### src/rtl/lfsr_prbs_pkg.sv
// Shared types and helpers for the PRBS checker: FSM states, fill-length
// calculation and a bit population count.
package lfsr_prbs_pkg;

    typedef enum logic [1:0] {
        HUNT   = 2'd0,
        CHECK  = 2'd1,
        LOCKED = 2'd2
    } prbs_state_e;

    function automatic int fill_words(input int lfsr_width, input int data_width);
        return (lfsr_width + data_width - 32'sd1) / data_width;
    endfunction

    function automatic logic [6:0] popcount(input logic [63:0] value);
        logic [6:0] cnt;
        cnt = 7'd0;
        for (int i = 0; i < 64; i++) begin
            cnt = cnt + {6'd0, value[i]};
        end
        return cnt;
    endfunction

endpackage

### src/rtl/lfsr_prbs_check_if.sv
// Control, data and status bundle of the PRBS checker; the checker is the
// slave, the word source / status consumer is the master.
interface lfsr_prbs_check_if #(
    parameter int DATA_WIDTH = 8,
    parameter int CNT_WIDTH  = 32
);
    logic                  enable;
    logic [DATA_WIDTH-1:0] data_in;
    logic                  data_in_valid;
    logic                  clear_counts;
    logic                  locked;
    logic                  word_error;
    logic [DATA_WIDTH-1:0] err_bits;
    logic [CNT_WIDTH-1:0]  err_count;
    logic [CNT_WIDTH-1:0]  word_count;

    modport master (
        output enable, data_in, data_in_valid, clear_counts,
        input  locked, word_error, err_bits, err_count, word_count
    );

    modport slave (
        input  enable, data_in, data_in_valid, clear_counts,
        output locked, word_error, err_bits, err_count, word_count
    );
endinterface

### src/rtl/lfsr.sv
// Combinational LFSR step engine: advances the state by DATA_WIDTH bits (MSB
// first) in Fibonacci or Galois form, optionally as a self-synchronising
// feed-forward descrambler.
module lfsr #(
    parameter int                    LFSR_WIDTH        = 9,
    parameter logic [LFSR_WIDTH-1:0] LFSR_POLY         = 9'h021,
    parameter                        LFSR_CONFIG       = "FIBONACCI",
    parameter bit                    LFSR_FEED_FORWARD = 1'b0,
    parameter bit                    REVERSE           = 1'b0,
    parameter int                    DATA_WIDTH        = 8
) (
    input  logic [DATA_WIDTH-1:0] data_in,
    input  logic [LFSR_WIDTH-1:0] state_in,
    output logic [DATA_WIDTH-1:0] data_out,
    output logic [LFSR_WIDTH-1:0] state_out
);

    localparam bit GALOIS = (LFSR_CONFIG == "GALOIS");
    // Fibonacci feedback: top stage plus stage j-1 for every polynomial term j.
    localparam logic [LFSR_WIDTH-1:0] FIB_TAPS =
        {1'b1, {(LFSR_WIDTH-1){1'b0}}} | (LFSR_POLY >> 1);
    localparam logic [LFSR_WIDTH-1:0] GAL_TAPS = LFSR_POLY | {{(LFSR_WIDTH-1){1'b0}}, 1'b1};

    logic [LFSR_WIDTH-1:0] st_v;
    logic [DATA_WIDTH-1:0] din_v;
    logic [DATA_WIDTH-1:0] dout_v;
    logic                  fb_v;
    logic                  tap_v;

    // Bit-serial unroll of DATA_WIDTH shifts.
    always_comb begin
        st_v   = {LFSR_WIDTH{1'b0}};
        din_v  = {DATA_WIDTH{1'b0}};
        dout_v = {DATA_WIDTH{1'b0}};
        fb_v   = 1'b0;
        tap_v  = 1'b0;
        for (int k = 0; k < LFSR_WIDTH; k++) begin
            st_v[k] = REVERSE ? state_in[LFSR_WIDTH-1-k] : state_in[k];
        end
        for (int k = 0; k < DATA_WIDTH; k++) begin
            din_v[k] = REVERSE ? data_in[DATA_WIDTH-1-k] : data_in[k];
        end
        for (int i = DATA_WIDTH - 1; i >= 0; i--) begin
            if (GALOIS) begin
                fb_v  = st_v[LFSR_WIDTH-1] ^ din_v[i];
                tap_v = LFSR_FEED_FORWARD ? din_v[i] : fb_v;
                st_v  = {st_v[LFSR_WIDTH-2:0], 1'b0} ^ ({LFSR_WIDTH{tap_v}} & GAL_TAPS);
            end else begin
                fb_v  = (^(st_v & FIB_TAPS)) ^ din_v[i];
                tap_v = LFSR_FEED_FORWARD ? din_v[i] : fb_v;
                st_v  = {st_v[LFSR_WIDTH-2:0], tap_v};
            end
            dout_v[i] = fb_v;
        end
        for (int k = 0; k < LFSR_WIDTH; k++) begin
            state_out[k] = REVERSE ? st_v[LFSR_WIDTH-1-k] : st_v[k];
        end
        for (int k = 0; k < DATA_WIDTH; k++) begin
            data_out[k] = REVERSE ? dout_v[DATA_WIDTH-1-k] : dout_v[k];
        end
    end

endmodule

### src/rtl/lfsr_prbs_err_cnt.sv
// Saturating up-counter with synchronous clear and a variable increment.
module lfsr_prbs_err_cnt
    import lfsr_prbs_pkg::*;
#(
    parameter int CNT_WIDTH = 32,
    parameter int INC_WIDTH = 4
) (
    input  logic                 clk,
    input  logic                 rst_n,
    input  logic                 clear,
    input  logic                 inc_en,
    input  logic [INC_WIDTH-1:0] inc,
    output logic [CNT_WIDTH-1:0] count
);

    logic [CNT_WIDTH-1:0] count_q;
    logic [CNT_WIDTH-1:0] count_d;
    logic [CNT_WIDTH:0]   sum_s;

    // Clear wins over a same-cycle increment; a carry out pins the count at all-ones.
    always_comb begin
        sum_s = {1'b0, count_q} + (CNT_WIDTH+1)'(inc);
        if (clear) begin
            count_d = {CNT_WIDTH{1'b0}};
        end else if (inc_en) begin
            if (sum_s[CNT_WIDTH]) begin
                count_d = {CNT_WIDTH{1'b1}};
            end else begin
                count_d = sum_s[CNT_WIDTH-1:0];
            end
        end else begin
            count_d = count_q;
        end
    end

    // Count register.
    always_ff @(posedge clk or negedge rst_n) begin
        if (!rst_n) begin
            count_q <= {CNT_WIDTH{1'b0}};
        end else begin
            count_q <= count_d;
        end
    end

    assign count = count_q;

endmodule

### src/rtl/lfsr_prbs_check.sv
// PRBS receive checker: self-synchronising hunt, lock qualification, flywheel
// checking with windowed loss-of-lock and saturating error/word counters.
// Define LFSR_PRBS_CHECK_BIT_CNT_EN to make err_count count bit errors.
module lfsr_prbs_check
    import lfsr_prbs_pkg::*;
#(
    parameter int                    LFSR_WIDTH  = 9,
    parameter logic [LFSR_WIDTH-1:0] LFSR_POLY   = 9'h021,
    parameter                        LFSR_CONFIG = "FIBONACCI",
    parameter bit                    REVERSE     = 1'b0,
    parameter int                    DATA_WIDTH  = 8,
    parameter int                    LOCK_COUNT  = 4,
    parameter int                    LOSS_WINDOW = 16,
    parameter int                    LOSS_THRESH = 4,
    parameter int                    CNT_WIDTH   = 32
) (
    input logic               clk,
    input logic               rst_n,
    lfsr_prbs_check_if.slave  bus
);

    localparam int FILL_WORDS = fill_words(LFSR_WIDTH, DATA_WIDTH);
    localparam int FILL_W     = $clog2(FILL_WORDS + 1);
    localparam int GOOD_W     = $clog2(LOCK_COUNT + 1);
    localparam int WIN_W      = $clog2(LOSS_WINDOW + 1);
    localparam int WERR_W     = $clog2(LOSS_THRESH + 1);
    localparam int INC_W      = $clog2(DATA_WIDTH + 1);

    prbs_state_e           state_q, state_d;
    logic [LFSR_WIDTH-1:0] lfsr_q, lfsr_d;
    logic [FILL_W-1:0]     fill_q, fill_d;
    logic [GOOD_W-1:0]     good_q, good_d;
    logic [WIN_W-1:0]      win_q, win_d;
    logic [WERR_W-1:0]     werr_q, werr_d;
    logic                  locked_q, word_error_q, word_error_d;
    logic [DATA_WIDTH-1:0] err_bits_q, err_bits_d;

    logic [DATA_WIDTH-1:0] exp_word_s;
    logic [LFSR_WIDTH-1:0] gen_state_s;
    logic [LFSR_WIDTH-1:0] sync_state_s;
    logic [DATA_WIDTH-1:0] sync_data_unused_s;
    logic [DATA_WIDTH-1:0] diff_s;
    logic                  mismatch_s;
    logic                  err_inc_en_s;
    logic                  word_inc_en_s;
    logic [INC_W-1:0]      err_inc_s;
    logic [CNT_WIDTH-1:0]  err_count_s;
    logic [CNT_WIDTH-1:0]  word_count_s;

    lfsr #(
        .LFSR_WIDTH(LFSR_WIDTH), .LFSR_POLY(LFSR_POLY), .LFSR_CONFIG(LFSR_CONFIG),
        .LFSR_FEED_FORWARD(1'b0), .REVERSE(REVERSE), .DATA_WIDTH(DATA_WIDTH)
    ) u_gen (
        .data_in   ({DATA_WIDTH{1'b0}}),
        .state_in  (lfsr_q),
        .data_out  (exp_word_s),
        .state_out (gen_state_s)
    );

    lfsr #(
        .LFSR_WIDTH(LFSR_WIDTH), .LFSR_POLY(LFSR_POLY), .LFSR_CONFIG(LFSR_CONFIG),
        .LFSR_FEED_FORWARD(1'b1), .REVERSE(REVERSE), .DATA_WIDTH(DATA_WIDTH)
    ) u_sync (
        .data_in   (bus.data_in),
        .state_in  (lfsr_q),
        .data_out  (sync_data_unused_s),
        .state_out (sync_state_s)
    );

    assign diff_s     = bus.data_in ^ exp_word_s;
    assign mismatch_s = |diff_s;

`ifdef LFSR_PRBS_CHECK_BIT_CNT_EN
    assign err_inc_s = INC_W'(popcount(64'(diff_s)));
`else
    assign err_inc_s = INC_W'(1'b1);
`endif

    // Next-state logic; idle cycles leave everything untouched.
    always_comb begin
        state_d       = state_q;
        lfsr_d        = lfsr_q;
        fill_d        = fill_q;
        good_d        = good_q;
        win_d         = win_q;
        werr_d        = werr_q;
        word_error_d  = 1'b0;
        err_bits_d    = {DATA_WIDTH{1'b0}};
        err_inc_en_s  = 1'b0;
        word_inc_en_s = 1'b0;
        if (!bus.enable) begin
            state_d = HUNT;
            fill_d  = {FILL_W{1'b0}};
            good_d  = {GOOD_W{1'b0}};
            win_d   = {WIN_W{1'b0}};
            werr_d  = {WERR_W{1'b0}};
        end else if (bus.data_in_valid) begin
            case (state_q)
                HUNT: begin
                    lfsr_d = sync_state_s;
                    fill_d = fill_q + FILL_W'(1'b1);
                    if (fill_d == FILL_W'(FILL_WORDS)) begin
                        state_d = CHECK;
                        good_d  = {GOOD_W{1'b0}};
                    end else begin
                        state_d = HUNT;
                    end
                end
                CHECK: begin
                    lfsr_d = gen_state_s;
                    if (mismatch_s) begin
                        word_error_d = 1'b1;
                        err_bits_d   = diff_s;
                        state_d      = HUNT;
                        fill_d       = {FILL_W{1'b0}};
                    end else begin
                        good_d = good_q + GOOD_W'(1'b1);
                        if (good_d == GOOD_W'(LOCK_COUNT)) begin
                            state_d = LOCKED;
                            win_d   = {WIN_W{1'b0}};
                            werr_d  = {WERR_W{1'b0}};
                        end else begin
                            state_d = CHECK;
                        end
                    end
                end
                LOCKED: begin
                    // Flywheel: the prediction is never reseeded from received data.
                    lfsr_d        = gen_state_s;
                    word_inc_en_s = 1'b1;
                    win_d         = win_q + WIN_W'(1'b1);
                    if (mismatch_s) begin
                        word_error_d = 1'b1;
                        err_bits_d   = diff_s;
                        err_inc_en_s = 1'b1;
                        werr_d       = werr_q + WERR_W'(1'b1);
                    end else begin
                        werr_d = werr_q;
                    end
                    if (werr_d == WERR_W'(LOSS_THRESH)) begin
                        state_d = HUNT;
                        fill_d  = {FILL_W{1'b0}};
                        win_d   = {WIN_W{1'b0}};
                        werr_d  = {WERR_W{1'b0}};
                    end else if (win_d == WIN_W'(LOSS_WINDOW)) begin
                        win_d  = {WIN_W{1'b0}};
                        werr_d = {WERR_W{1'b0}};
                    end else begin
                        state_d = LOCKED;
                    end
                end
                default: begin
                    state_d = HUNT;
                    fill_d  = {FILL_W{1'b0}};
                end
            endcase
        end else begin
            state_d = state_q;
        end
    end

    // FSM, predictor and output registers.
    always_ff @(posedge clk or negedge rst_n) begin
        if (!rst_n) begin
            state_q      <= HUNT;
            lfsr_q       <= {LFSR_WIDTH{1'b0}};
            fill_q       <= {FILL_W{1'b0}};
            good_q       <= {GOOD_W{1'b0}};
            win_q        <= {WIN_W{1'b0}};
            werr_q       <= {WERR_W{1'b0}};
            locked_q     <= 1'b0;
            word_error_q <= 1'b0;
            err_bits_q   <= {DATA_WIDTH{1'b0}};
        end else begin
            state_q      <= state_d;
            lfsr_q       <= lfsr_d;
            fill_q       <= fill_d;
            good_q       <= good_d;
            win_q        <= win_d;
            werr_q       <= werr_d;
            locked_q     <= (state_d == LOCKED);
            word_error_q <= word_error_d;
            err_bits_q   <= err_bits_d;
        end
    end

    lfsr_prbs_err_cnt #(.CNT_WIDTH(CNT_WIDTH), .INC_WIDTH(INC_W)) u_err_cnt (
        .clk    (clk),
        .rst_n  (rst_n),
        .clear  (bus.clear_counts),
        .inc_en (err_inc_en_s),
        .inc    (err_inc_s),
        .count  (err_count_s)
    );

    lfsr_prbs_err_cnt #(.CNT_WIDTH(CNT_WIDTH), .INC_WIDTH(INC_W)) u_word_cnt (
        .clk    (clk),
        .rst_n  (rst_n),
        .clear  (bus.clear_counts),
        .inc_en (word_inc_en_s),
        .inc    (INC_W'(1'b1)),
        .count  (word_count_s)
    );

    assign bus.locked     = locked_q;
    assign bus.word_error = word_error_q;
    assign bus.err_bits   = err_bits_q;
    assign bus.err_count  = err_count_s;
    assign bus.word_count = word_count_s;

endmodule

### src/flat_wrapper.sv
// flat-port wrapper written by rule: the top's interface ports become plain ports
module lfsr_prbs_check_flat import lfsr_prbs_pkg::*;
#(
    parameter int                    LFSR_WIDTH  = 9,
    parameter logic [LFSR_WIDTH-1:0] LFSR_POLY   = 9'h021,
    parameter                        LFSR_CONFIG = "         ",
    parameter bit                    REVERSE     = 1'b0,
    parameter int                    DATA_WIDTH  = 8,
    parameter int                    LOCK_COUNT  = 4,
    parameter int                    LOSS_WINDOW = 16,
    parameter int                    LOSS_THRESH = 4,
    parameter int                    CNT_WIDTH   = 32
)
  (clk, rst_n, bus_enable, bus_data_in, bus_data_in_valid, bus_clear_counts, bus_locked, bus_word_error, bus_err_bits, bus_err_count, bus_word_count);
  lfsr_prbs_check_if #(.DATA_WIDTH(DATA_WIDTH), .CNT_WIDTH(CNT_WIDTH)) bus_i ();
  input logic clk;
  input logic rst_n;
  input wire logic [$bits(bus_i.enable)-1:0] bus_enable;
  input wire logic [$bits(bus_i.data_in)-1:0] bus_data_in;
  input wire logic [$bits(bus_i.data_in_valid)-1:0] bus_data_in_valid;
  input wire logic [$bits(bus_i.clear_counts)-1:0] bus_clear_counts;
  output wire logic [$bits(bus_i.locked)-1:0] bus_locked;
  output wire logic [$bits(bus_i.word_error)-1:0] bus_word_error;
  output wire logic [$bits(bus_i.err_bits)-1:0] bus_err_bits;
  output wire logic [$bits(bus_i.err_count)-1:0] bus_err_count;
  output wire logic [$bits(bus_i.word_count)-1:0] bus_word_count;
  assign bus_i.enable = bus_enable;
  assign bus_i.data_in = bus_data_in;
  assign bus_i.data_in_valid = bus_data_in_valid;
  assign bus_i.clear_counts = bus_clear_counts;
  assign bus_locked = bus_i.locked;
  assign bus_word_error = bus_i.word_error;
  assign bus_err_bits = bus_i.err_bits;
  assign bus_err_count = bus_i.err_count;
  assign bus_word_count = bus_i.word_count;
  lfsr_prbs_check #(.LFSR_WIDTH(LFSR_WIDTH), .LFSR_POLY(LFSR_POLY), .LFSR_CONFIG(LFSR_CONFIG), .REVERSE(REVERSE), .DATA_WIDTH(DATA_WIDTH), .LOCK_COUNT(LOCK_COUNT), .LOSS_WINDOW(LOSS_WINDOW), .LOSS_THRESH(LOSS_THRESH), .CNT_WIDTH(CNT_WIDTH)) u_core (.clk(clk), .rst_n(rst_n), .bus(bus_i));
endmodule
### config.mk
export PLATFORM = ihp-sg13g2
export DESIGN_NAME = lfsr_prbs_check_flat
export DESIGN_NICKNAME = d
export VERILOG_FILES = /design/src/rtl/lfsr_prbs_pkg.sv /design/src/rtl/lfsr_prbs_check_if.sv /design/src/rtl/lfsr.sv /design/src/rtl/lfsr_prbs_err_cnt.sv /design/src/rtl/lfsr_prbs_check.sv /design/src/flat_wrapper.sv
export SDC_FILE = /design/constraint.sdc
export NUM_CORES = 1
export LEC_CHECK = 0
export BUFFER_PORTS_ARGS = -buffer_cell sg13g2_buf_2
export CAP_MARGIN = 20
export CORE_ASPECT_RATIO = 1.5
export CORE_MARGIN = 30
export CORE_UTILIZATION = 48
export CTS_BUF_LIST = sg13g2_buf_8
export DETAILED_ROUTE_END_ITERATION = 8
export PLACE_DENSITY = 0.71
export SLEW_MARGIN = 5
export SYNTH_ARGS = -nofsm -noshare
export SYNTH_HDL_FRONTEND = slang
export SYNTH_SLANG_ARGS = --single-unit
### constraint.sdc
create_clock -name clk -period 2.1 [get_ports clk]
set_input_delay 0.105 -clock clk [delete_from_list [all_inputs] [get_ports clk]]
set_output_delay 0.105 -clock clk [all_outputs]
set_load 0.05 [all_outputs]
Yosys cells after proc, flatten, opt, wreduce, memory -nomap -nowiden
Index checks and enable logic that the tools add are counted.
{"block": "totals", "regBits": 98, "in_bits": 13, "out_inout_bits": 74, "wordCells": 108}
{"block": "op_classes", "addsub": 6, "n_eq_ne": 15, "mux": 57, "bitwise": 1, "n_reduce_logical": 18}
{"op": "two-way mux 32 bit", "count": 6}
{"op": "XOR reduction 9 bit", "count": 8}
{"op": "adder 32 x 1 -> 33 bit (second input constant)", "count": 2}
{"op": "two-way mux 3 bit", "count": 14}
{"op": "two-way mux 8 bit", "count": 4}
{"op": "two-way mux 5 bit", "count": 6}
{"op": "two-way mux 2 bit", "count": 10}
{"op": "one-hot mux 9 bit (2 select lines)", "count": 1}
{"op": "!= test 3 x 2 -> 1 bit (second input constant)", "count": 4}
{"op": "one-hot mux 2 bit (3 select lines)", "count": 2}
{"op": "one-hot mux 3 bit (2 select lines)", "count": 2}
{"op": "two-way mux 1 bit", "count": 11}
{"op": "one-hot mux 5 bit (2 select lines)", "count": 1}
{"op": "AND reduction 4 bit", "count": 2}
{"op": "OR reduction 8 bit", "count": 1}
{"op": "XOR 8 bit", "count": 1}
{"op": "adder 3 x 1 -> 3 bit (second input constant)", "count": 2}
{"op": "equality test 2 bit (second input constant)", "count": 3}
{"op": "equality test 3 bit (second input constant)", "count": 2}
{"op": "!= test 3 x 1 -> 1 bit (second input constant)", "count": 2}
{"op": "AND reduction 3 bit", "count": 2}
{"op": "nonzero test 2 bit", "count": 3}
{"op": "adder 5 x 1 -> 5 bit (second input constant)", "count": 1}
{"op": "equality test 5 bit (second input constant)", "count": 1}
{"op": "other kinds (6)", "count": 6}

Longest topological paths before layout
Gate-level depths: netlist (run 1).
{"block": "depth", "depth_word": 14, "depth_mapped": 10, "depth_no_buf": 7}

Hierarchy
A second synthesis (run 1) with hierarchy kept.
{"block": "hier_totals", "cells_unflattened": 634, "area_unflattened_um2": 10323.6}
{"module": "lfsr_prbs_err_cnt (u_core.u_word_cnt)", "n_inst": 1, "cells_each": 223, "area_each_um2": 3403.8}
{"module": "lfsr_prbs_check", "n_inst": 1, "cells_each": 173, "area_each_um2": 3194.9}
{"module": "lfsr_prbs_err_cnt (u_core.u_err_cnt)", "n_inst": 1, "cells_each": 186, "area_each_um2": 3115.3}
{"module": "lfsr", "n_inst": 2, "cells_each": 26, "area_each_um2": 304.8}

Worst setup path after synthesis (run 1)
OpenSTA, ideal clock, no wires.
{"block": "synth_timing", "kind": "register to register", "startpoint": "register u_core.u_word_cnt.count_q[0] (netlist: u_core.u_word_cnt.count[0])", "endpoint": "register u_core.u_word_cnt.count_q[30] (netlist: u_core.u_word_cnt.count[30])", "setup_time_ns": 0.125, "arrival_time_ns": 1.584, "required_time_ns": 1.975, "slack_ns": 0.391, "stages_incl_launch_ff": 9, "n_path_buf": 1, "period_less_slack_ns": 1.709, "path_cell_list": "dfrbpq_1 -> and3_2 -> buf_8 -> nand4_1 -> nor4_2 -> and3_2 -> nor2b_2 -> and4_1 -> nor3_2"}
{"block": "synth_via", "elab_chain_len": 4}
{"item": "start: declaration", "line_no": "lfsr_prbs_err_cnt.sv:16", "source": "logic [CNT_WIDTH-1:0] count_q;"}
{"item": "start signal: assignment", "line_no": "lfsr_prbs_err_cnt.sv:39", "source": "count_q <= {CNT_WIDTH{1'b0}};"}
{"item": "start signal: assignment", "line_no": "lfsr_prbs_err_cnt.sv:41", "source": "count_q <= count_d;"}
{"item": "adder 32 x 1 -> 33 bit", "line_no": "lfsr_prbs_err_cnt.sv:22", "source": "sum_s = {1'b0, count_q} + (CNT_WIDTH+1)'(inc);"}
{"item": "two-way mux 32 bit", "line_no": "lfsr_prbs_err_cnt.sv:26", "source": "if (sum_s[CNT_WIDTH]) begin"}
{"item": "two-way mux 32 bit", "line_no": "lfsr_prbs_err_cnt.sv:25", "source": "end else if (inc_en) begin"}
{"item": "two-way mux 32 bit", "line_no": "lfsr_prbs_err_cnt.sv:23", "source": "if (clear) begin"}
No other way between the ends. The select of a mux whose other input is x is not followed.
A chain may end at the register's enable or synchronous reset.

Final worst setup path (run 1)
{"block": "layout_timing", "startpoint": "register u_core.lfsr_q[2]", "endpoint": "register u_core.good_q[1]"}
{"block": "layout_via", "elab_chain_len": 6, "elab_cells_between_ends": 7, "classes_between": "1 x eq/ne; 1 x bitwise; 5 x reduce/logical"}
{"item": "start: declaration", "line_no": "lfsr_prbs_check.sv:30", "source": "logic [LFSR_WIDTH-1:0] lfsr_q, lfsr_d;"}
{"item": "start signal: assignment", "line_no": "lfsr_prbs_check.sv:166", "source": "lfsr_q <= {LFSR_WIDTH{1'b0}};"}
{"item": "start signal: assignment", "line_no": "lfsr_prbs_check.sv:176", "source": "lfsr_q <= lfsr_d;"}
{"item": "XOR reduction 9 bit (2 in a row)", "line_no": "lfsr.sv:49", "source": "fb_v = (^(st_v & FIB_TAPS)) ^ din_v[i];"}
{"item": "XOR 8 bit *", "line_no": "lfsr_prbs_check.sv:70", "source": "assign diff_s = bus.data_in ^ exp_word_s;"}
{"item": "OR reduction 8 bit *", "line_no": "lfsr_prbs_check.sv:71", "source": "assign mismatch_s = |diff_s;"}
{"item": "!= test 3 bit (no source line) *"}
{"item": "AND reduction 4 bit (no source line) *"}
{"item": "end signal: assignment", "line_no": "lfsr_prbs_check.sv:168", "source": "good_q <= {GOOD_W{1'b0}};"}
{"item": "end signal: assignment", "line_no": "lfsr_prbs_check.sv:178", "source": "good_q <= good_d;"}
{"item": "end: declaration", "line_no": "lfsr_prbs_check.sv:32", "source": "logic [GOOD_W-1:0] good_q, good_d;"}
Mark *: on every way between the ends. The rest lies on a longest branch, timed or not.

==> reports/summary.md, run 1 <==
• finished with violations — result of the run
• fanout limit — failing checks
• 0.004307 ns — Post-Route Skew
• input pin to flip-flop — Tightest Hold Check Type
• 32.35 mm — first-pass GRT wire length
• 0.5300 ns — actual slew at the worst max-slew pin
• 1.98 ns — Worst Path Arrival
• 98 — register bit count reported by yosys
• 6.3% — Comb pwr share
• 745 — fin cells
• 4.365 mV — Worst VDD drop
• 0 — antenna violation net count after detailed routing
• 0.5238 — final weighted congestion of routability-driven global placement
• 0 — Post-CTS Hold Fix Bufs
• 28.12 µm — post-DR wirelength/cell
• 236.5 µm — vertical extent of the die
• dfrbpq_1, a21oi_1, o21ai_1, nand2_1, nor2_1 — main area contributors after synthesis
• 8.533 mm — amount of wire on Metal3 after detailed routing
• flip-flop — Critical Path Source Type
• 714 — count of placed standard cells including taps
• 0.009968 mm² — post-synthesis instance area
• 54.98% — final core utilization
• 78.86% — worst slew margin relative to its limit
• 0 — Well Taps
• 0 — initial antenna violation count
• a221oi_1 — Critical-path top delay cell
• 746 — fin nets
• 2 — count of buffer and inverter cells on the critical path
• 12.32% — synth-to-layout area growth
• 1 — number of synthesis warnings
• 260 — Starting DRT DRC Count
• 350.4 mW/mm² — areal power density over the cells
• 0.03 ns — Clk pin slew, worst setup/hold paths
• 614 — number of instances in the synthesized netlist
• dfrbpq_1 — library cell occupying the most area in the post-synthesis netlist
• 2.20 ns — data required time of the critical path
• built — clock tree from TritonCTS
• 3.924 mW — power consumption
• 17.32% — fraction of final layout cells with drive strength greater than 1
• 0 — Overflow after GRT
• 2 — Max Root-Sink Buffers
• 4 — number of levels the H-tree was split into
• 16.49% — proportion of total power due to net switching
• 16.51 mm — HPWL after DPL
• 0 — setup violators final
• simple AND/OR/NAND/NOR gates — Crit path max-delay family
• 89.56% — period utilization
• 0.23 ns — Clock Latency Late Sink
• 37 — Cell variety after synth
• 20.95 mm — detailed-route wire length
• xnor2_1, mux2_1, or3_1, a221oi_1, buf_2, buf_1, and3_1, nand3_1, o21ai_1 — cell chain of the critical path
• 623.5 nW — reported leakage power
• 17 — number of buffers created by CTS
• flip-flop — sort of element at the end of the critical path
• 48.95% — effective utilization at floorplan
• 0 — count of final hold-check violations
• 0 — Slew Limit Fails
• no — setup repair after global routing missed its margin
• 16.24 µm² — Syn Area/Cell
• 0 — number of diodes added for antenna fixing
• dfrbpq_1 — top_reg_cell synth
• 48.16% — area share of the largest cell type after synthesis
• 17 — largest net degree at the start of global routing
• 6.697% — GRT Util Overall
• 0 — cells resized by post-CTS repair
• 3.276 mW — Internal Pwr Total
• 6.558 — Vias/cell
• 0.6472 mW — switching power summed over all nets
• 98 — CTS Sinks
• 27.8% — Clock Power Share
• 0.22 ns — setup slack, reg-to-reg
• 8 — critical-path maximum fanout
• 46 — placement row count
• flip-flop to flip-flop — critical path class
• 841 µm — DR WL Metal4
• 65.9% — fraction of power consumed by sequential logic
• 627 — net count after synthesis
• u_core.lfsr_q[2]$_DFFE_PN0P_ — reg-to-reg critical path startpoint
• 0.27 ns — delay of the slowest cell on the worst path
• 0.04202 mm² — Die Area
• 0.02036 mm² — core footprint
• 4770 — via count of the first global-routing pass
• 1146 — layout filler cell count
• 1 — max-fanout violation count
• 1.881 ns — final critical path time including I/O delays and setup
• 87 — boundary pin count
• 0 — number of remaining DRC errors
• 4 — drt pass-1 iters
• 48.16% — sequential cell area fraction in the yosys report
• 177.7 µm — die boundary width
• 86 — Buffers on Ports
• Metal4 — highest routed layer
• 0 — maxcap violations
• 11.58 mm — wire length on Metal2
• 0 ns — final-layout setup total negative slack
• u_core.lfsr_q[2]$_DFFE_PN0P_ — timing startpoint of the critical path
• buf_8 — clock root cell
• 4886 — total number of vias
• bus_clear_counts — Hold Startpoint
• 0.5317 GHz — achievable frequency
• 0 — # Post-CTS Setup Buffers
cells by family after synthesis:
kind of cell	Yosys count	synth area share [%]
flip-flops	98	48.16
XOR/XNOR	21	3.058
AND/OR/NAND/NOR	272	26.45
buffers and inverters	70	6.262
multiplexers	9	1.638
AO/OA/AOI/OAI	144	14.43
registers in the layout, indices dropped and copies added (netlist names):
name	flops
u_core.bus.err_bits	8
u_core.bus.locked	1
u_core.bus.word_error	1
u_core.fill_q	2
u_core.good_q	3
u_core.lfsr_q	9
u_core.state_q	2
u_core.u_err_cnt.count	32
u_core.u_word_cnt.count	32
u_core.werr_q	3
u_core.win_q	5
power groups by stage:
stage               Sequential [mW]  Combinational, mW  Clock [mW]
detailed placement             2.61              0.243           0
floorplan                      2.61              0.162           0
global placement               2.61              0.234           0
CTS                            2.59              0.244        1.11
finish                         2.59              0.245        1.09
global route                   2.59              0.266        1.18
metal layers:
metal / up-vias / global-route usage, %
Metal1: 2486 / -
Metal2: 2256 / 18.31
Metal3: 144 / 9.385
Metal4: 0 / 0.1067
Metal5: - / 0
synthesized netlist by cell type (5+ instances only):
| master | number |
|---|---|
| nor2b_1 | 16 |
| xor2_1 | 10 |
| inv_1 | 27 |
| buf_8 | 5 |
| nand2b_1 | 10 |
| buf_2 | 13 |
| xnor2_1 | 11 |
| nand2_1 | 45 |
| and2_1 | 22 |
| a22oi_1 | 7 |
| nor3_1 | 29 |
| o21ai_1 | 51 |
| nor3_2 | 7 |
| or2_1 | 9 |
| nor2_1 | 39 |
| a21oi_1 | 61 |
| nand3_1 | 31 |
| nand4_1 | 11 |
| dfrbpq_1 | 98 |
| a221oi_1 | 16 |
| mux2_1 | 9 |
| a21o_1 | 9 |
| and4_1 | 19 |
| and3_1 | 20 |
| buf_1 | 21 |
final timing paths:
path,endpoint,cells past startpoint
hold reg to reg,u_core.win_q[4]$_DFFE_PN0P_,1
max in group asynchronous,u_core.win_q[0]$_DFFE_PN0P_,3
min in group asynchronous,u_core.lfsr_q[4]$_DFFE_PN0P_,1
hold / removal,u_core.u_err_cnt.count[30]$_DFFE_PN0P_,2
setup / recovery,u_core.good_q[1]$_DFFE_PN0P_,9
setup reg to reg,u_core.good_q[1]$_DFFE_PN0P_,9
worst register-to-register path, delay by kind of cell, from the launching register on:
family	cells	stage delay, ns
AND/OR/NAND/NOR	3	0.40
AO/OA/AOI/OAI	2	0.37
buffers and inverters	2	0.35
flip-flops	1	0.23
XOR/XNOR	1	0.20
multiplexers	1	0.20
layout by cell type, fill, tap and decap left out, types with 10 or more instances in the layout:
master	netlist	layout
nand4_1	11	11
o21ai_1	51	51
dfrbpq_1	98	98
and2_1	22	22
nand2b_1	10	10
nand3_1	31	31
nor3_1	29	29
nor2b_1	16	16
xor2_1	10	10
nand2_1	45	45
xnor2_1	11	11
buf_8	5	17
a21oi_1	61	61
and4_1	19	19
buf_1	21	50
inv_1	27	41
and3_1	20	20
nor2_1	39	39
buf_2	13	89
a221oi_1	16	16
final cells by class:
| type | count | area (µm²) | area share, % |
|---|---|---|---|
| Clock inverter | 14 | 76.20 | 0.6806 |
| Inverter | 27 | 147.0 | 1.313 |
| Sequential cell | 98 | 4801 | 42.88 |
| Clock buffer | 17 | 401.0 | 3.581 |
| Timing Repair Buffer | 143 | 1228 | 10.97 |
| Multi-Input combinational cell | 446 | 4543 | 40.58 |
per-stage QoR:
step | hold slack [ns] | setup WS (ns) | area [µm²]
6_report | 0.04521 | 0.2192 | 11200
3_5_place_dp | 0.2729 | 0.2555 | 10720
3_3_place_gp | 0.2671 | 0.3501 | 10720
4_1_cts | 0.03617 | 0.2261 | 11200
2_1_floorplan | 0.2020 | 0.3906 | 9968
5_1_grt | 0.03240 | 0.07823 | 11200
Power figures use the tool's default switching activity.
==> run 2, diff against run 1 <==
clock period = 2.35 ns   (was 2.1 ns; I/O delays follow)
==> run 2 against run 1 <==
Net effect: the run still ends with fanout limit unresolved; total power shrank 11%; fmax shrank 9.2%; final cell count shrank 0.81%; sequential power shrank 11%; wire length shrank 1.2%; critical path depth shrank 1; flip-flop and latch count is the same; hold slack gained 0.035 ns; non-clock buffer count shrank 6; sequential share of layout area grew 0.25 points; count of clock-buffer cells in the layout is the same; register-to-register slack gained 0.06 ns; critical endpoint is now u_core.u_word_cnt.count[8]$_DFFE_PN0P_.
==> reports/summary.md, run 2 (same netlist as run 1, synthesis figures left out) <==
• flip-flop — Critical Path Source Type
• 0.28 ns — setup slack, reg-to-reg, +0.06 ns
• 236.5 µm — vertical extent of the die, unchanged
• 0 — setup violators final, unchanged
• 313.5 mW/mm² — areal power density over the cells, -11%
• 3 — count of buffer and inverter cells on the critical path, +1
• 8.471 mm — amount of wire on Metal3 after detailed routing, -0.73%
• 0 — number of remaining DRC errors, unchanged
• 0.02036 mm² — core footprint, unchanged
• 32.08 mm — first-pass GRT wire length, -0.82%
• 4 — drt pass-1 iters, unchanged
• u_core.u_word_cnt.count[8]$_DFFE_PN0P_ — critical path endpoint
• flip-flop — sort of element at the end of the critical path
• and3_2, nand4_1, nor3_1, nand4_1, buf_2, buf_1, buf_1, a21oi_1 — cell chain of the critical path
• 79.00% — worst slew margin relative to its limit, +0.14 points
• 17.05% — fraction of final layout cells with drive strength greater than 1, -0.27 points
• 0.3227 ns — worst-case setup slack after placement, +0.06722 ns
• dfrbpq_1, buf_2, a21oi_1 — leading cell types in the layout, fill and taps excluded
• 98 — CTS Sinks, unchanged
• 2.18 ns — Worst Path Arrival, +0.20 ns
• 0.08037 ns — hold_ws, +0.03516 ns
• 0 — number of diodes added for antenna fixing, unchanged
• 0.5166 — final weighted congestion of routability-driven global placement, -1.4%
• fanout limit — failing checks
• 8 — critical-path maximum fanout, unchanged
• 86 — Buffers on Ports, unchanged
• flip-flop to flip-flop — critical path class
• 0 — maxcap violations, unchanged
• 3.490 mW — power consumption, -11%
• u_core.u_word_cnt.count[0]$_DFFE_PN0P_ — timing startpoint of the critical path
• 2.072 ns — final critical path time including I/O delays and setup, +0.1916 ns
• 4 — number of levels the H-tree was split into, unchanged
• 0 — count of final hold-check violations, unchanged
• 11.67% — synth-to-layout area growth
• 0 — Well Taps, unchanged
• 88.19% — period utilization, -1.4 points
• 0 — Post-CTS Hold Fix Bufs, unchanged
• 16.46 mm — HPWL after DPL, -0.29%
• 0 — Overflow after GRT, unchanged
• u_core.u_word_cnt.count[8]$_DFFE_PN0P_ — r2r endpoint
• 46 — placement row count, unchanged
• 0 — cells resized by post-CTS repair, unchanged
• 4648 — via count of the first global-routing pass, -2.6%
• 740 — fin nets, -0.80%
• 1134 — layout filler cell count, -1.0%
• 8 — total stage count of the critical path, -1
• 177.7 µm — die boundary width, unchanged
• 11.50 mm — wire length on Metal2, -0.63%
• 4.141 mV — Worst VDD drop, -5.1%
• built — clock tree from TritonCTS
• 0 — # Post-CTS Setup Buffers, unchanged
• simple AND/OR/NAND/NOR gates — Crit path max-delay family
• 0 — initial antenna violation count, unchanged
• 0 — antenna violation net count after detailed routing, unchanged
• no — setup repair after global routing missed its margin
• 0.4825 GHz — achievable frequency, -9.2%
• 87 — boundary pin count, unchanged
• 48.95% — effective utilization at floorplan, unchanged
• 20.70 mm — detailed-route wire length, -1.2%
• 6.657% — GRT Util Overall, -0.040 points
• 0.5264 ns — actual slew at the worst max-slew pin, -0.003566 ns
• 0.04202 mm² — Die Area, unchanged
• 2.45 ns — data required time of the critical path, +0.25 ns
• nand4_1 — Critical-path top delay cell
• 356 — Starting DRT DRC Count, +37%
• 1 — max-fanout violation count, unchanged
• 2 — Max Root-Sink Buffers, unchanged
• 17 — number of buffers created by CTS, unchanged
• 0.004801 mm² — sequential cell area in the final layout, unchanged
• dfrbpq_1 — leading cell type in the layout, fill and taps excluded
• 4889 — total number of vias, +0.061%
• u_core.u_word_cnt.count[0]$_DFFE_PN0P_ — reg-to-reg critical path startpoint
• 628.2 nW — reported leakage power, +0.75%
• 6.616 — Vias/cell, +0.87%
• 28.01 µm — post-DR wirelength/cell, -0.42%
• input pin to flip-flop — Tightest Hold Check Type
• 0.34 ns — delay of the slowest cell on the worst path, +0.07 ns
• finished with violations — result of the run
• 0.2776 ns — post-layout worst setup margin, +0.05840 ns
• 0.03 ns — Clk pin slew, worst setup/hold paths, about the same
• buf_8 — clock root cell
• 0 ns — final-layout setup total negative slack, unchanged
• 721 µm — DR WL Metal4, -14%
• 0 — Slew Limit Fails, unchanged
• 0.23 ns — Clock Latency Late Sink, about the same
• 8 — R2R depth, -1
• 17 — largest net degree at the start of global routing, unchanged
• 0.004543 mm² — Multi-input gate area, unchanged
• 0.004369 ns — Post-Route Skew, +0.00006177 ns
run 2: changes by cell type in the layout (fill, tap and decap cells not counted), sizes merged:
| cell | change |
|---|---|
| buf | -6 |
run 2: where the power goes:
group	internal [mW]	total (mW)	switching [mW]
Combinational	0.0910	0.215	0.123
Sequential	2.29	2.31	0.0211
Clock	0.545	0.964	0.418
run 2: through the flow:
| stage | cell area, µm² | utilization, % | cells |
|---|---|---|---|
| finish | 11130 | 54.66 | 739 |
| global route | 11130 | 54.66 | 739 |
| CTS | 11130 | 54.66 | 739 |
| detailed placement | 10650 | 52.32 | 708 |
| global placement | 10650 | 52.32 | 708 |
| floorplan | 9968 | - | 614 |
run 2: worst min path at each step:
stage,start,end,slack (ns),cells after the start
2_1_floorplan,rst_n,u_core.bus.err_bits[0]$_DFF_PN0_,0.21,0
3_3_place_gp,u_core.win_q[4]$_DFFE_PN0P_,u_core.win_q[4]$_DFFE_PN0P_,0.27,1
6_report,bus_clear_counts,u_core.u_err_cnt.count[19]$_DFFE_PN0P_,0.08,2
5_1_grt,bus_clear_counts,u_core.u_err_cnt.count[19]$_DFFE_PN0P_,0.07,2
3_5_place_dp,u_core.win_q[4]$_DFFE_PN0P_,u_core.win_q[4]$_DFFE_PN0P_,0.27,1
4_1_cts,bus_clear_counts,u_core.u_err_cnt.count[11]$_DFFE_PN0P_,0.07,2
run 2: worst register-to-register path, stage by stage, from the launching register on:
cell      delay (ns)
dfrbpq_1        0.25
and3_2          0.21
nand4_1         0.33
nor3_1          0.19
nand4_1         0.34
buf_2           0.19
buf_1           0.15
buf_1           0.19
a21oi_1         0.10
run 2: routing by layer:
layer	track usage [%]	vias to the layer above	share of wire [%]
Metal1	-	2478	-
Metal2	18.36	2271	56
Metal3	9.260	140	41
Metal4	0.03202	0	3.5
Metal5	0	-	0
run 2: layout make-up:
| cell class | instances | share of cell area [%] |
|---|---|---|
| inverter | 27 | 1.320 |
| multi-input combinational | 446 | 40.82 |
| clock inverter | 14 | 0.6846 |
| sequential | 98 | 43.13 |
| timing repair buffer | 137 | 10.45 |
| clock buffer | 17 | 3.602 |
==> run 3, diff against run 2 <==
PLACE_DENSITY = 0.7   (was 0.71)
==> run 3 against run 2 <==
Net effect: the run still ends with fanout limit unresolved; global-route usage grew 0.087 points; worst setup slack gained 0.10 ns; fmax grew 5.2%; first-iteration DRC count shrank 6.5%; largest cell class unchanged; critical path type unchanged; flip-flop and latch count is the same; cell area shrank 0.19%; critical endpoint is now u_core.win_q[2]$_DFFE_PN0P_; core utilization shrank 0.11 points.
==> reports/summary.md, run 3 (same netlist as run 1, synthesis figures left out) <==
• 8.418 mm — amount of wire on Metal3 after detailed routing, -0.63%
• 48.95% — effective utilization at floorplan, unchanged
• 1 — max-fanout violation count, unchanged
• 0.1036 ns — hold_ws, +0.02324 ns
• 314.7 mW/mm² — areal power density over the cells, +0.37%
• dfrbpq_1, buf_2, a21oi_1 — leading cell types in the layout, fill and taps excluded
• 98 — CTS Sinks, unchanged
• 0.02036 mm² — core footprint, unchanged
• flip-flop — sort of element at the end of the critical path
• 0 — maxcap violations, unchanged
• 0.5088 — final weighted congestion of routability-driven global placement, -1.5%
• 2.46 ns — data required time of the critical path, about the same
• fanout limit — failing checks
• 704 µm — DR WL Metal4, -2.4%
• 0 — number of diodes added for antenna fixing, unchanged
• 46 — placement row count, unchanged
• 624.6 nW — reported leakage power, -0.58%
• 3.496 mW — power consumption, +0.18%
• 16.44 mm — HPWL after DPL, about the same
• 4 — number of levels the H-tree was split into, unchanged
• 1149 — layout filler cell count, +1.3%
• 0 — Slew Limit Fails, unchanged
• 0 — number of remaining DRC errors, unchanged
• 0 ns — final-layout setup total negative slack, unchanged
• 2.08 ns — Worst Path Arrival, -0.10 ns
• finished with violations — result of the run
• 2 — count of buffer and inverter cells on the critical path, -1
• no — setup repair after global routing missed its margin
• 11.81 mm — wire length on Metal2, +2.7%
• 0.5328 ns — actual slew at the worst max-slew pin, +0.006350 ns
• 1.970 ns — final critical path time including I/O delays and setup, -0.1027 ns
• 20.93 mm — detailed-route wire length, +1.1%
• dfrbpq_1 — Critical-path top delay cell
• 4888 — total number of vias, -0.020%
• 2 — Max Root-Sink Buffers, unchanged
• 0 — Overflow after GRT, unchanged
• 17 — number of buffers created by CTS, unchanged
• 6.632 — Vias/cell, +0.25%
• 0 — initial antenna violation count, unchanged
• 0.04202 mm² — Die Area, unchanged
• 5 — drt pass-1 iters, +1
• 0 — cells resized by post-CTS repair, unchanged
• 16.96% — fraction of final layout cells with drive strength greater than 1, -0.089 points
• flip-flop — Critical Path Source Type
• 0.006356 ns — Post-Route Skew, +0.001987 ns
• 86 — Buffers on Ports, unchanged
• 0.5077 GHz — achievable frequency, +5.2%
• 0 — Well Taps, unchanged
• 11.45% — synth-to-layout area growth
• 0 — # Post-CTS Setup Buffers, unchanged
• 0 — Post-CTS Hold Fix Bufs, unchanged
• 0.24 ns — Clock Latency Late Sink, about the same
• 333 — Starting DRT DRC Count, -6.5%
• 3.389 mV — Worst VDD drop, -18%
• 6.744% — GRT Util Overall, +0.087 points
• 28.40 µm — post-DR wirelength/cell, +1.4%
• 0.38 ns — setup slack, reg-to-reg, +0.10 ns
• flip-flop to flip-flop — critical path class
• 0.24 ns — delay of the slowest cell on the worst path, -0.10 ns
• 87 — boundary pin count, unchanged
• 0 — setup violators final, unchanged
• 0 — count of final hold-check violations, unchanged
• xnor2_1, mux2_1, or3_1, a221oi_1, buf_1, buf_1, mux2_1, nand2_2, o21ai_1 — cell chain of the critical path
• 78.75% — worst slew margin relative to its limit, -0.25 points
• input pin to flip-flop — Tightest Hold Check Type
• 17 — largest net degree at the start of global routing, unchanged
• 4778 — via count of the first global-routing pass, +2.8%
• 8 — critical-path maximum fanout, unchanged
• 738 — fin nets, -0.27%
• 0.03 ns — Clk pin slew, worst setup/hold paths, about the same
• 83.82% — period utilization, -4.4 points
• 177.7 µm — die boundary width, unchanged
• buf_8 — clock root cell
• built — clock tree from TritonCTS
• multiplexers — Crit path max-delay family
• 0 — antenna violation net count after detailed routing, unchanged
• 236.5 µm — vertical extent of the die, unchanged
• 32.25 mm — first-pass GRT wire length, +0.51%
• dfrbpq_1 — leading cell type in the layout, fill and taps excluded
run 3: changes by cell type in the layout (fill, tap and decap cells not counted):
cell   change
buf_1      -1
buf_4      -1
run 3: path summary, 6_finish.rpt:
| kind | startpoint | end | depth (start not counted) |
|---|---|---|---|
| max | u_core.lfsr_q[2]$_DFFE_PN0P_ | u_core.win_q[2]$_DFFE_PN0P_ | 9 |
| min reg2reg | u_core.win_q[4]$_DFFE_PN0P_ | u_core.win_q[4]$_DFFE_PN0P_ | 1 |
| max reg2reg | u_core.lfsr_q[2]$_DFFE_PN0P_ | u_core.win_q[2]$_DFFE_PN0P_ | 9 |
| min in group asynchronous | rst_n | u_core.lfsr_q[0]$_DFFE_PN0P_ | 1 |
| min | bus_data_in[0] | u_core.bus.err_bits[0]$_DFF_PN0_ | 3 |
| max in group asynchronous | rst_n | u_core.u_err_cnt.count[19]$_DFFE_PN0P_ | 4 |
run 3: report_power, final:
group / switching [mW] / internal (mW)
Clock: 0.427 / 0.545
Combinational: 0.119 / 0.0914
Sequential: 0.0225 / 2.29
Total: 0.569 / 2.93
run 3: layer usage:
layer | share of wire (%) | global-route usage [%] | vias to the layer above
Metal3 | 40 | 9.302 | 135
Metal1 | - | - | 2480
Metal2 | 56 | 18.73 | 2273
Metal4 | 3.4 | 0 | 0
Metal5 | 0 | 0 | -
run 3: cell type report:
class                      instances  area [µm²]  area share, %
clock buffer                      17       401.0          3.609
sequential                        98        4801          43.21
inverter                          27       147.0          1.323
clock inverter                    14       76.20         0.6859
multi-input combinational        446        4543          40.89
timing repair buffer             135        1141          10.27
run 3: worst min-delay path, cell delays in order:
cell and delay, ns:
buf_2 0.08, xnor2_1 0.08, nor2_1 0.03
run 3: through the flow:
stage	setup WS, ns	utilization, %	instance area, µm²	cells
final	0.3803	54.55	11110	737
after global routing	0.2359	54.55	11110	737
after CTS	0.3866	54.55	11110	737
after detailed placement	0.4107	52.21	10630	706
after global placement	0.4827	52.21	10630	706
after floorplan	0.6406	-	9968	614
